<file path="config.mk">
export PLATFORM = asap7
export DESIGN_NAME = uart_rx_fifo
export DESIGN_NICKNAME = d
export VERILOG_FILES = /design/src/rtl/uart_rx_fifo.sv
export SDC_FILE = /design/constraint.sdc
export NUM_CORES = 1
export LEC_CHECK = 0
export BUFFER_PORTS_ARGS = -buffer_cell BUFx2_ASAP7_75t_R
export CAP_MARGIN = 30
export CELL_PAD_IN_SITES_DETAIL_PLACEMENT = 1
export CELL_PAD_IN_SITES_GLOBAL_PLACEMENT = 1
export CORE_MARGIN = 1
export CORE_UTILIZATION = 48
export CORNER = TC
export CTS_CLUSTER_DIAMETER = 15
export DETAILED_ROUTE_END_ITERATION = 12
export GPL_TIMING_DRIVEN = 0
export PLACE_DENSITY_LB_ADDON = 0.25
export SYNTH_ARGS = -nofsm -noshare
export SYNTH_HDL_FRONTEND = slang
export SYNTH_SLANG_ARGS = --single-unit
</file>
<file path="constraint.sdc">
# times in ps, capacitances in fF
create_clock -name clk -period 920 [get_ports clk]
set_clock_uncertainty 10 [all_clocks]
set_input_delay 46 -clock clk [delete_from_list [all_inputs] [get_ports clk]]
set_output_delay 46 -clock clk [all_outputs]
set_load 2 [all_outputs]
</file>
<file path="src/rtl/uart_rx_fifo.sv">
// rtl/uart_rx_fifo.sv - byte FIFO capturing Uart8 receive results with error tracking
module uart_rx_fifo #(
    parameter int DEPTH_LOG2      = 4,
    parameter int ERR_COUNT_WIDTH = 8
) (
    input  logic                       clk,
    input  logic                       rstN,
    input  logic                       rxDone,
    input  logic                       rxErr,
    input  logic [7:0]                 rxByte,
    input  logic                       flush,
    input  logic                       clrFlags,
    input  logic                       outReady,
    output logic                       outValid,
    output logic [7:0]                 outData,
    output logic                       outErr,
    output logic [DEPTH_LOG2:0]        level,
    output logic                       full,
    output logic                       overflow,
    output logic [ERR_COUNT_WIDTH-1:0] errCount
);

    localparam int                   DEPTH      = 1 << DEPTH_LOG2;
    localparam logic [DEPTH_LOG2:0]  LEVEL_FULL = (DEPTH_LOG2+1)'(DEPTH);

    logic [8:0]                 mem_q [DEPTH];
    logic [DEPTH_LOG2-1:0]      wr_ptr_q, wr_ptr_d;
    logic [DEPTH_LOG2-1:0]      rd_ptr_q, rd_ptr_d;
    logic [DEPTH_LOG2:0]        level_q, level_d;
    logic                       overflow_q, overflow_d;
    logic [ERR_COUNT_WIDTH-1:0] err_cnt_q, err_cnt_d;
    logic                       done_prev_q, err_prev_q;
    logic                       primed_q;

    logic       push, err_evt, pop, wr_en, ovf_evt;
    logic [8:0] head;

    // primed_q suppresses a push on the first sample after reset release,
    // so a rxDone level already high at release is not mistaken for an edge.
    assign push    = rxDone & ~done_prev_q & primed_q;
    assign err_evt = primed_q & ((rxErr & ~err_prev_q) | (push & rxErr));

    assign outValid = (level_q != '0);
    assign full     = (level_q == LEVEL_FULL);
    assign pop      = outValid & outReady;
    assign wr_en    = push & ~flush & (~full | pop);
    assign ovf_evt  = push & ~flush & full & ~pop;

    assign head     = mem_q[rd_ptr_q];
    assign outData  = outValid ? head[7:0] : 8'h00;
    assign outErr   = outValid & head[8];
    assign level    = level_q;
    assign overflow = overflow_q;
    assign errCount = err_cnt_q;

    always_comb begin
        wr_ptr_d   = wr_ptr_q;
        rd_ptr_d   = rd_ptr_q;
        level_d    = level_q;
        overflow_d = overflow_q;
        err_cnt_d  = err_cnt_q;

        if (flush) begin
            wr_ptr_d = '0;
            rd_ptr_d = '0;
            level_d  = '0;
        end else begin
            if (wr_en) begin
                wr_ptr_d = wr_ptr_q + 1'b1;
            end
            if (pop) begin
                rd_ptr_d = rd_ptr_q + 1'b1;
            end
            case ({wr_en, pop})
                2'b10:   level_d = level_q + 1'b1;
                2'b01:   level_d = level_q - 1'b1;
                default: level_d = level_q;
            endcase
        end

        if (ovf_evt) begin
            overflow_d = 1'b1;
        end else if (clrFlags) begin
            overflow_d = 1'b0;
        end

        // A same-cycle event wins over the clear and leaves a count of one.
        if (clrFlags) begin
            err_cnt_d = err_evt ? ERR_COUNT_WIDTH'(1) : '0;
        end else if (err_evt && (err_cnt_q != '1)) begin
            err_cnt_d = err_cnt_q + 1'b1;
        end
    end

    always_ff @(posedge clk or negedge rstN) begin
        if (!rstN) begin
            wr_ptr_q    <= '0;
            rd_ptr_q    <= '0;
            level_q     <= '0;
            overflow_q  <= 1'b0;
            err_cnt_q   <= '0;
            done_prev_q <= 1'b0;
            err_prev_q  <= 1'b0;
            primed_q    <= 1'b0;
        end else begin
            wr_ptr_q    <= wr_ptr_d;
            rd_ptr_q    <= rd_ptr_d;
            level_q     <= level_d;
            overflow_q  <= overflow_d;
            err_cnt_q   <= err_cnt_d;
            done_prev_q <= rxDone;
            err_prev_q  <= rxErr;
            primed_q    <= 1'b1;
        end
    end

    always_ff @(posedge clk) begin
        if (wr_en) begin
            mem_q[wr_ptr_q] <= {rxErr, rxByte};
        end
    end

endmodule

</file>
==> impl_metrics.csv, run 1 <==
group,metric,value,unit
synth,synth_seq_cells,169,
detailed_routing,firstDrtPassIters,4,
finish,layout-drive-gt1-share,35.1,%
critical_path,critical_path_class,"flop to output port",
detailed_routing,route.m4.wl,262,um
timing,period_share,50.2,%
timing,whs,2.86,ps
pwr,clock_power_share,34.0,%
critical_path,critical_path.cell_chain,"BUFx2, BUFx2, NAND2x1, OA211x2, OR3x1, AO33x2, BUFx2",
timing,finalMaxSlewViolations,0,
critical_path,cpMostUsedCell,"BUFx2",
synth,yosys.area_share.simple,24.8,%
finish,seq_area,51.5,sq um
synth,synthTopCellsByArea,"DFFHQNx1, NAND2x1, DFFASRHQNx1",
finish,stdcell_area,136,sq um
place,place_area,128,sq um
synth,synth_top_area_share,34.8,%
timing,worst_pin_slew,119,ps
critical_path,end_kind,"output port",
detailed_routing,antenna_left,0,
synth,ys.flop_type,"DFFHQNx1",
pwr,power_frac_comb,29.0,%
pwr,leakagePower,130,nW
finish,num_antenna_cells,0,
cts,clock-sinks,169,
synth,yosysTopAreaCell,"DFFHQNx1",
critical_path,cp_num_buf_inv,3,
timing,final_hold_viol_count,0,
place,place_inst,1112,
pwr,power.share.switching,30.7,%
detailed_routing,wl_m3,1480,um
synth,synth_compound_gate_area_share,21.7,%
detailed_routing,routed_wl,3010,um
finish,multi_input_area,57.9,sq um
place,hpwlAfterDp,2090,um
finish,fill_cells,1729,
critical_path,cp_max_fo,10,
critical_path,crit_slowest_cell,"DFFASRHQNx1",
synth,synth.avg_cell_area,0.129,sq um
timing,relSlewSlack,62.7,%
timing,grt_setup_unrepaired,"false",
detailed_routing,wl_m2,1210,um
detailed_routing,vias,8784,
finish,final_util,54.9,%
floorplanning,dieHeight,17.8,um
global_route,grt_max_degree,26,
synth,synth_warnings,1,
synth,async_flop_share,14.8,%
timing,setup_slack,458,ps
detailed_routing,drtIter0Drc,193,
cts,max-clock-path-buffers,2,
cts,cts_tree,"built",
floorplanning,initial_core_util,48.8,%
global_route,grt_first_pass_wirelength,4480,um
place,io_buffers,39,
floorplanning,core-area,247,sq um
critical_path,required,864,ps
timing,finalCriticalPeriod,462,ps
pwr,power.net_switching,193,uW
cts,cts_setup_buffers,0,
synth,yosysUniqueCellTypes,35,
global_route,grt_util_all_layers,11.4,%
pwr,seq_power_share,37.1,%
detailed_routing,viasPerCell,7.56,
synth,syn_inst,932,
floorplanning,fp.dieW,17.8,um
synth,synth_comb_area_leader,"simple AND/OR/NAND/NOR gates",
finish,nets,1050,
timing,fmaxAchievable,2170,MHz
global_route,grt_pass1_vias,7942,
job,maxCapViolations,0,
pwr,ir_worst_vdd,0.00147,V
critical_path,cp_top_family,"buffers and inverters",
finish,syn_to_final_growth,12.5,%
timing,fin_setup_tns,0,ps
floorplanning,fp-row-count,58,
synth,synthAdderAreaFrac,0.339,%
critical_path,slowest_delay,65,ps
timing,setup_viol,0,
detailed_routing,wl_per_cell,2.59,um
cts,htreeDepth,4,
pwr,internal_power,437,uW
critical_path,cp_data_arrival_time,406,ps
pwr,total_power,630,uW
global_route,grt_overflow_total,0,
cts,cts.clk_slew.worst_paths,18,ps
floorplanning,pin_count,40,
floorplanning,die_area,318,sq um
finish,fin_cells,1162,
cts,post_cts_resize_count,0,
outcome,run_status,"finished, final reports clean",
place,place_ws,479,ps
cts,cts_buffers,17,
synth,synthXorXnorAreaFrac,1.20,%
critical_path,worstSetupStartpointType,"flop",
synth,ys_seq_area_share,42.7,%
detailed_routing,drc,0,
place,gp_congestion,0.623,
synth,netlist_area,120,sq um
cts,clock_latency,87,ps
cts,root_buffer,"BUFx4",
pwr,power_density,4650,mW/mm^2
worst_hold_path,hold_class,"input port to flop",
[power groups by stage]
| stage | registers (mW) | clock network, mW | logic, mW |
|---|---|---|---|
| floorplan | 0.239 | 0 | 0.137 |
| global placement | 0.241 | 0 | 0.179 |
| detailed placement | 0.241 | 0 | 0.180 |
| CTS | 0.234 | 0.214 | 0.182 |
| global route | 0.234 | 0.221 | 0.188 |
| finish | 0.234 | 0.214 | 0.183 |
[flip-flops by register name, summed over array words and instances, names as in the netlist]
register	flops
level	5
wr_ptr_q	4
err_prev_q	1
overflow	1
primed_q	1
errCount	8
mem_q	144
done_prev_q	1
rd_ptr_q	4
[synthesized netlist by cell type, drive strengths merged (2+ instances only)]
cell       number
NAND2         169
DFFHQN        144
INV           102
OA21           83
BUF            74
OA211          73
NOR2           61
AO21           57
OR3            45
DFFASRHQN      25
AND2           14
OAI21          13
AND4           12
AND3           11
AO33            9
XNOR2           8
OR4             6
OR5             6
OR2             5
AND5            4
AOI211          3
FA              2
[layout make-up]
cell class	instances	share of cell area (%)
buffer	74	4.89
inverter	102	3.29
clock inverter	8	0.882
clock buffer	24	3.86
tap	116	2.50
multi-input combinational	586	42.7
timing repair buffer	57	3.07
tie	26	0.839
sequential	169	38.0
[cell families (layout without fill, tap and decap cells)]
family / after synthesis / after routing
compound gates: 242 / 242
xor+xnor: 9 / 9
fa+ha+maj: 2 / 2
buf+inv: 176 / 265
flops: 169 / 169
other cells: 1 / 26
simple gates: 333 / 333
[final timing paths]
path / start / to / slack [ps] / cells after the start
setup / recovery: rd_ptr_q[1] / outErr / 458 / 7
max in group asynchronous: rstN / level[2] / 852 / 4
hold / removal: rxByte[5] / mem_q[0][5] / 3 / 3
hold reg to reg: mem_q[15][6] / mem_q[15][6] / 42 / 1
min in group asynchronous: rstN / errCount[0] / 8 / 4
setup reg to reg: level[1] / level[3] / 476 / 10
[layer usage]
metal	part of all wire [%]	global-route usage (%)
M2	40	28.0
M3	49	23.1
M4	8.7	1.98
M5	1.8	2.30
M6	0	0
M7	0	0
[cells in the final DEF (no fill, tap or decap), drive strengths merged]
cell type,count
AO221,1
INV,108
NOR2,61
AOI211,3
NAND2,169
AOI221,1
AO22,1
AND3,11
OR5,6
TIEHI,26
OA211,73
AO33,9
XOR2,1
OAI21,13
OR3,45
AND2,14
BUF,155
DFFASRHQN,25
XNOR2,8
AND4,12
FA,2
AND5,4
AO21,57
AO211,1
CKINVDC,2
OA21,83
DFFHQN,144
OR4,6
OR2,5
[worst min-delay path, stage by stage]
cell and delay [ps]:
BUFx2 15, BUFx2 27, AO21x1 25
[timing repair]
item                                   in CTS  in global routing
hold buffers                               18                  0
setup endpoints to repair                   0                  0
endpoints found under the hold margin      86                  0
No activity file was read; power rests on OpenSTA's default activity.
==> run 2: changes to the inputs <==
- clock period: 920 -> 470 ps (I/O delays scaled with it)
==> run 2 against run 1 <==
Sequential share of layout area shrank 0.42 points. Total power grew 96%. Die area is the same. Core utilization grew 0.62 points. Count of clock-buffer cells in the layout is the same. Critical path type is now flop to flop. Largest power group unchanged.
==> impl_metrics.csv, run 2 (synthesis results as in run 1) <==
group,metric,value,unit
floorplanning,fp-row-count,58,
pwr,power_density,9020,mW/mm^2
timing,fin_setup_tns,0,ps
pwr,ir_worst_vdd,0.00293,V
detailed_routing,drc,0,
timing,setup_viol,0,
finish,layout-drive-gt1-share,36.4,%
detailed_routing,antenna_left,0,
finish,num_antenna_cells,0,
global_route,grt_pass1_vias,8020,
finish,fin_cells,1183,
job,maxCapViolations,0,
timing,finalMaxSlewViolations,0,
timing,worst_pin_slew,120,ps
place,gp_congestion,0.623,
finish,multi_input_area,57.9,sq um
timing,relSlewSlack,62.4,%
critical_path,required,527,ps
global_route,grt_overflow_total,0,
critical_path,cp_num_buf_inv,2,
detailed_routing,wl_per_cell,2.59,um
finish,final_cell_mix,"NAND2x1, DFFHQNx1, BUFx2",
floorplanning,dieHeight,17.8,um
finish,final_common_cell,"NAND2x1",
finish,seq_area,51.5,sq um
critical_path,cp_max_fo,7,
critical_path,crit_slowest_cell,"DFFASRHQNx1",
worst_hold_path,hold_class,"input port to asynchronous set/reset pin",
critical_path,end_kind,"flop",
detailed_routing,route.m4.wl,280,um
timing,fmaxAchievable,2260,MHz
global_route,grt_first_pass_wirelength,4550,um
cts,clock_latency,87,ps
finish,syn_to_final_growth,13.8,%
timing,final_hold_viol_count,0,
global_route,grt_max_degree,26,
cts,cts_tree,"built",
global_route,grt_util_all_layers,11.6,%
critical_path,slowest_delay,83,ps
detailed_routing,routed_wl,3060,um
finish,fill_cells,1736,
detailed_routing,drtIter0Drc,180,
cts,root_buffer,"BUFx4",
place,place_inst,1112,
detailed_routing,wl_m3,1510,um
timing,period_share,94.3,%
floorplanning,die_area,318,sq um
critical_path,cp_data_arrival_time,501,ps
cts,max-clock-path-buffers,2,
detailed_routing,wl_m2,1220,um
cts,clock-sinks,169,
critical_path,r2r_cells,10,
critical_path,cp_top_family,"compound AO/OA/AOI/OAI gates",
cts,htreeDepth,4,
place,io_buffers,39,
cts,cts_buffers,17,
timing,grt_setup_unrepaired,"false",
critical_path,worstSetupStartpointType,"flop",
detailed_routing,firstDrtPassIters,4,
critical_path,regToRegEndpoint,"level[3]",
place,hpwlAfterDp,2090,um
critical_path,critical_path.cell_chain,"AND5x1, AOI211x1, INVx1, FAx1, FAx1, INVx1, OA21x2, AO22x1, XNOR2x2, AND2x2",
critical_path,critical_path_class,"flop to flop",
critical_path,r2r_start,"level[1]",
floorplanning,initial_core_util,48.8,%
floorplanning,core-area,247,sq um
timing,finalCriticalPeriod,443,ps
detailed_routing,vias,8804,
finish,largest_reg_flops,144,
detailed_routing,viasPerCell,7.44,
finish,top_register,"mem_q",
finish,nets,1071,
critical_path,ff2ff_setup_slack,27,ps
floorplanning,fp.dieW,17.8,um
cts,cts.clk_slew.worst_paths,19,ps
outcome,run_status,"finished, final reports clean",
floorplanning,pin_count,40,
pwr,leakagePower,132,nW
## run 2: cell count changes in the layout (fill, tap and decap cells not counted), sizes merged
cell / previous run / this run
BUF: 155 / 176
## run 2: repair_timing
action / in CTS / in global routing
hold endpoints to repair: 97 / 6
gates resized for setup: 0 / 0
endpoints found under the setup margin: 0 / 0
hold buffers: 35 / 4
setup buffers: 0 / 0
## run 2: tightest hold or removal path, delay by kind of cell
family   cells  cell delay (ps)
buf+inv      5              111
## run 2: report_power, final
part | switching [mW] | leakage (nW) | internal (mW)
Combinational | 0.180 | 88.5 | 0.180
Clock | 0.177 | 8.84 | 0.242
Sequential | 0.0220 | 34.5 | 0.435
Total | 0.379 | 132 | 0.857
## run 2: through the flow
| step | power (mW) | area (sq um) | utilization [%] | hold slack, ps | worst slack, ps |
|---|---|---|---|---|---|
| 3_3_place_gp | 0.821 | 128 | 51.8 | 22.0 | 31.1 |
| 3_5_place_dp | 0.823 | 128 | 51.8 | 22.1 | 29.3 |
| 2_1_floorplan | 0.736 | 122 | - | -7.66 | 64.6 |
| 5_1_grt | 1.26 | 137 | 55.5 | 0.402 | 6.10 |
| 6_report | 1.24 | 137 | 55.5 | 1.43 | 26.8 |
| 4_1_cts | 1.24 | 137 | 55.4 | 0.340 | 22.5 |
## run 2: final cells by class
type / count / share of cell area (%)
clock inverter: 8 / 0.872
inverter: 102 / 3.25
clock buffer: 24 / 3.82
tap: 116 / 2.47
multi-input combinational: 586 / 42.2
tie: 26 / 0.830
buffer: 74 / 4.84
sequential: 169 / 37.5
timing repair buffer: 78 / 4.15
## run 2: worst max-delay path by stage
stage / end / slack (ps) / from / cells after the start
global route: level[3] / 6 / level[1] / 10
detailed placement: level[3] / 29 / level[1] / 10
global placement: level[3] / 31 / level[1] / 10
finish: level[3] / 27 / level[1] / 10
CTS: level[3] / 22 / level[1] / 10
floorplan: level[3] / 65 / level[1] / 10
## run 2: per-layer routing
metal | part of all wire [%] | up-vias | track usage (%)
M7 | 0 | - | 0
M6 | 0 | 0 | 0
M5 | 1.6 | 0 | 2.30
M4 | 9.2 | 39 | 2.07
M3 | 49 | 435 | 23.5
M2 | 40 | 5013 | 28.4
M1 | - | 3317 | -
==> run 3: changes to the inputs <==
- CORE_UTILIZATION: 48 -> 50
- RECOVER_POWER: unset -> 25
==> run 3 against run 2 <==
Global-route usage grew 0.65 points. Maximum frequency shrank 0.44%. First-iteration DRC count increased by 11%. Worst hold slack better by 0.94 ps. Total power down 3.3%. Count of clock-buffer cells in the layout up 1. Wire length decreased by 0.42%. Sequential cell count unchanged. Critical path type unchanged.
==> impl_metrics.csv, run 3 (synthesis results as in run 1) <==
group,metric,value,unit
finish,seq_area,51.5,sq um
finish,largest_reg_flops,144,
timing,grt_setup_unrepaired,"false",
timing,period_share,94.7,%
place,gp_congestion,0.620,
cts,cts_tree,"built",
timing,finalCriticalPeriod,445,ps
detailed_routing,drc,0,
detailed_routing,wl_m2,1180,um
cts,max-clock-path-buffers,2,
finish,final_common_cell,"NAND2x1",
timing,worst_pin_slew,115,ps
pwr,ir_worst_vdd,0.00289,V
detailed_routing,firstDrtPassIters,4,
detailed_routing,routed_wl,3050,um
detailed_routing,highest_layer,"M5",
finish,top_register,"mem_q",
critical_path,critical_path_class,"flop to flop",
floorplanning,die_area,307,sq um
cts,cts.clk_slew.worst_paths,19,ps
timing,relSlewSlack,64.2,%
finish,num_antenna_cells,0,
detailed_routing,route.m4.wl,284,um
place,io_buffers,39,
place,place_inst,1110,
cts,post_cts_resize_count,0,
detailed_routing,viasPerCell,7.37,
cts,root_buffer,"BUFx4",
finish,nets,1072,
cts,clock-sinks,169,
finish,syn_to_final_growth,12.8,%
timing,fin_setup_tns,0,ps
timing,setup_viol,0,
critical_path,cp_max_fo,7,
pwr,leakagePower,130,nW
global_route,grt_overflow_total,0,
cts,cts_setup_buffers,0,
global_route,grt_max_degree,26,
finish,layout-drive-gt1-share,36.3,%
floorplanning,pin_count,40,
job,maxCapViolations,0,
timing,fmaxAchievable,2250,MHz
global_route,grt_pass1_vias,8029,
cts,cts_buffers,17,
finish,fin_cells,1182,
finish,fill_cells,1709,
timing,final_hold_viol_count,0,
critical_path,cp_data_arrival_time,506,ps
finish,multi_input_area,57.9,sq um
cts,htreeDepth,4,
floorplanning,fp.dieW,17.5,um
detailed_routing,drtIter0Drc,199,
cts,clock_latency,86,ps
timing,finalMaxSlewViolations,0,
critical_path,worstSetupStartpointType,"flop",
pwr,power_density,8800,mW/mm^2
floorplanning,fp-row-count,57,
finish,final_cell_mix,"NAND2x1, DFFHQNx1, BUFx2",
worst_hold_path,hold_class,"input port to flop",
critical_path,end_kind,"flop",
detailed_routing,wl_per_cell,2.58,um
place,hpwlAfterDp,2080,um
detailed_routing,vias,8714,
outcome,run_status,"finished, final reports clean",
global_route,grt_first_pass_wirelength,4540,um
floorplanning,initial_core_util,50.7,%
global_route,grt_util_all_layers,12.2,%
floorplanning,core-area,238,sq um
floorplanning,dieHeight,17.5,um
detailed_routing,wl_m3,1530,um
critical_path,required,531,ps
detailed_routing,antenna_left,0,
==> run 3: cell count changes in the layout (fill, tap and decap cells not counted) <==
cell | before | now
AND4x1 | 11 | 12
AND4x2 | 1 | 0
BUFx10 | 17 | 18
BUFx2 | 121 | 125
BUFx24 | 3 | 1
BUFx4 | 1 | 2
BUFx6f | 10 | 8
CKINVDCx5p33 | 2 | 0
INVx5 | 1 | 3
INVx6 | 2 | 1
==> run 3: per-layer routing <==
metal / global-route usage, % / vias up
M1: - / 3319
M2: 29.1 / 4900
M3: 25.3 / 441
M4: 2.57 / 54
M5: 2.36 / 0
M6: 0 / 0
M7: 0 / -
==> run 3: layout make-up <==
type	instances	share of cell area [%]
multi-input cells	586	42.6
flip-flops and latches	169	37.9
plain buffers	74	4.77
repair buffers	79	4.24
clock buffers	25	3.49
inverters	102	3.28
well taps	114	2.45
tie cells	26	0.837
clock inverters	7	0.472
==> run 3: final timing paths <==
path	end	cells after the start	slack (ps)	from
min in group asynchronous	errCount[0]	5	3	rstN
hold reg to reg	mem_q[15][8]	1	41	mem_q[15][8]
setup / recovery	level[3]	10	25	level[1]
max in group asynchronous	level[1]	5	409	rstN
setup reg to reg	level[3]	10	25	level[1]
hold / removal	mem_q[0][7]	4	2	rxByte[7]
==> run 3: repair_timing <==
item                                    CTS  global route
endpoints found under the setup margin    0             0
hold buffers                             38             2
endpoints found under the hold margin    96             5
==> run 3: critical path: stages, from the launching register on <==
cell and delay [ps]:
DFFASRHQNx1 83, AND5x1 69, AOI211x1 47, INVx1 31, FAx1 40, FAx1 39, INVx1 14, OA21x2 19
AO22x1 26, XNOR2x2 30, AND2x2 19
==> run 3: metrics by stage <==
| step | total power [mW] | area [sq um] | worst slack (ps) | utilization, % | hold WS, ps |
|---|---|---|---|---|---|
| 2_1_floorplan | 0.736 | 122 | 64.6 | - | -7.66 |
| 3_3_place_gp | 0.820 | 128 | 31.2 | 53.7 | 22.1 |
| 3_5_place_dp | 0.822 | 128 | 22.4 | 53.7 | 22.2 |
| 4_1_cts | 1.20 | 136 | 21.1 | 57.2 | 0.170 |
| 5_1_grt | 1.23 | 136 | 6.52 | 57.2 | 0.721 |
| 6_report | 1.20 | 136 | 24.9 | 57.2 | 2.38 |
==> run 3: power by group <==
part,total (mW),switching [mW],internal (mW)
registers,0.458,0.0221,0.436
logic,0.357,0.178,0.179
clock network,0.381,0.168,0.213
total,1.20,0.368,0.828
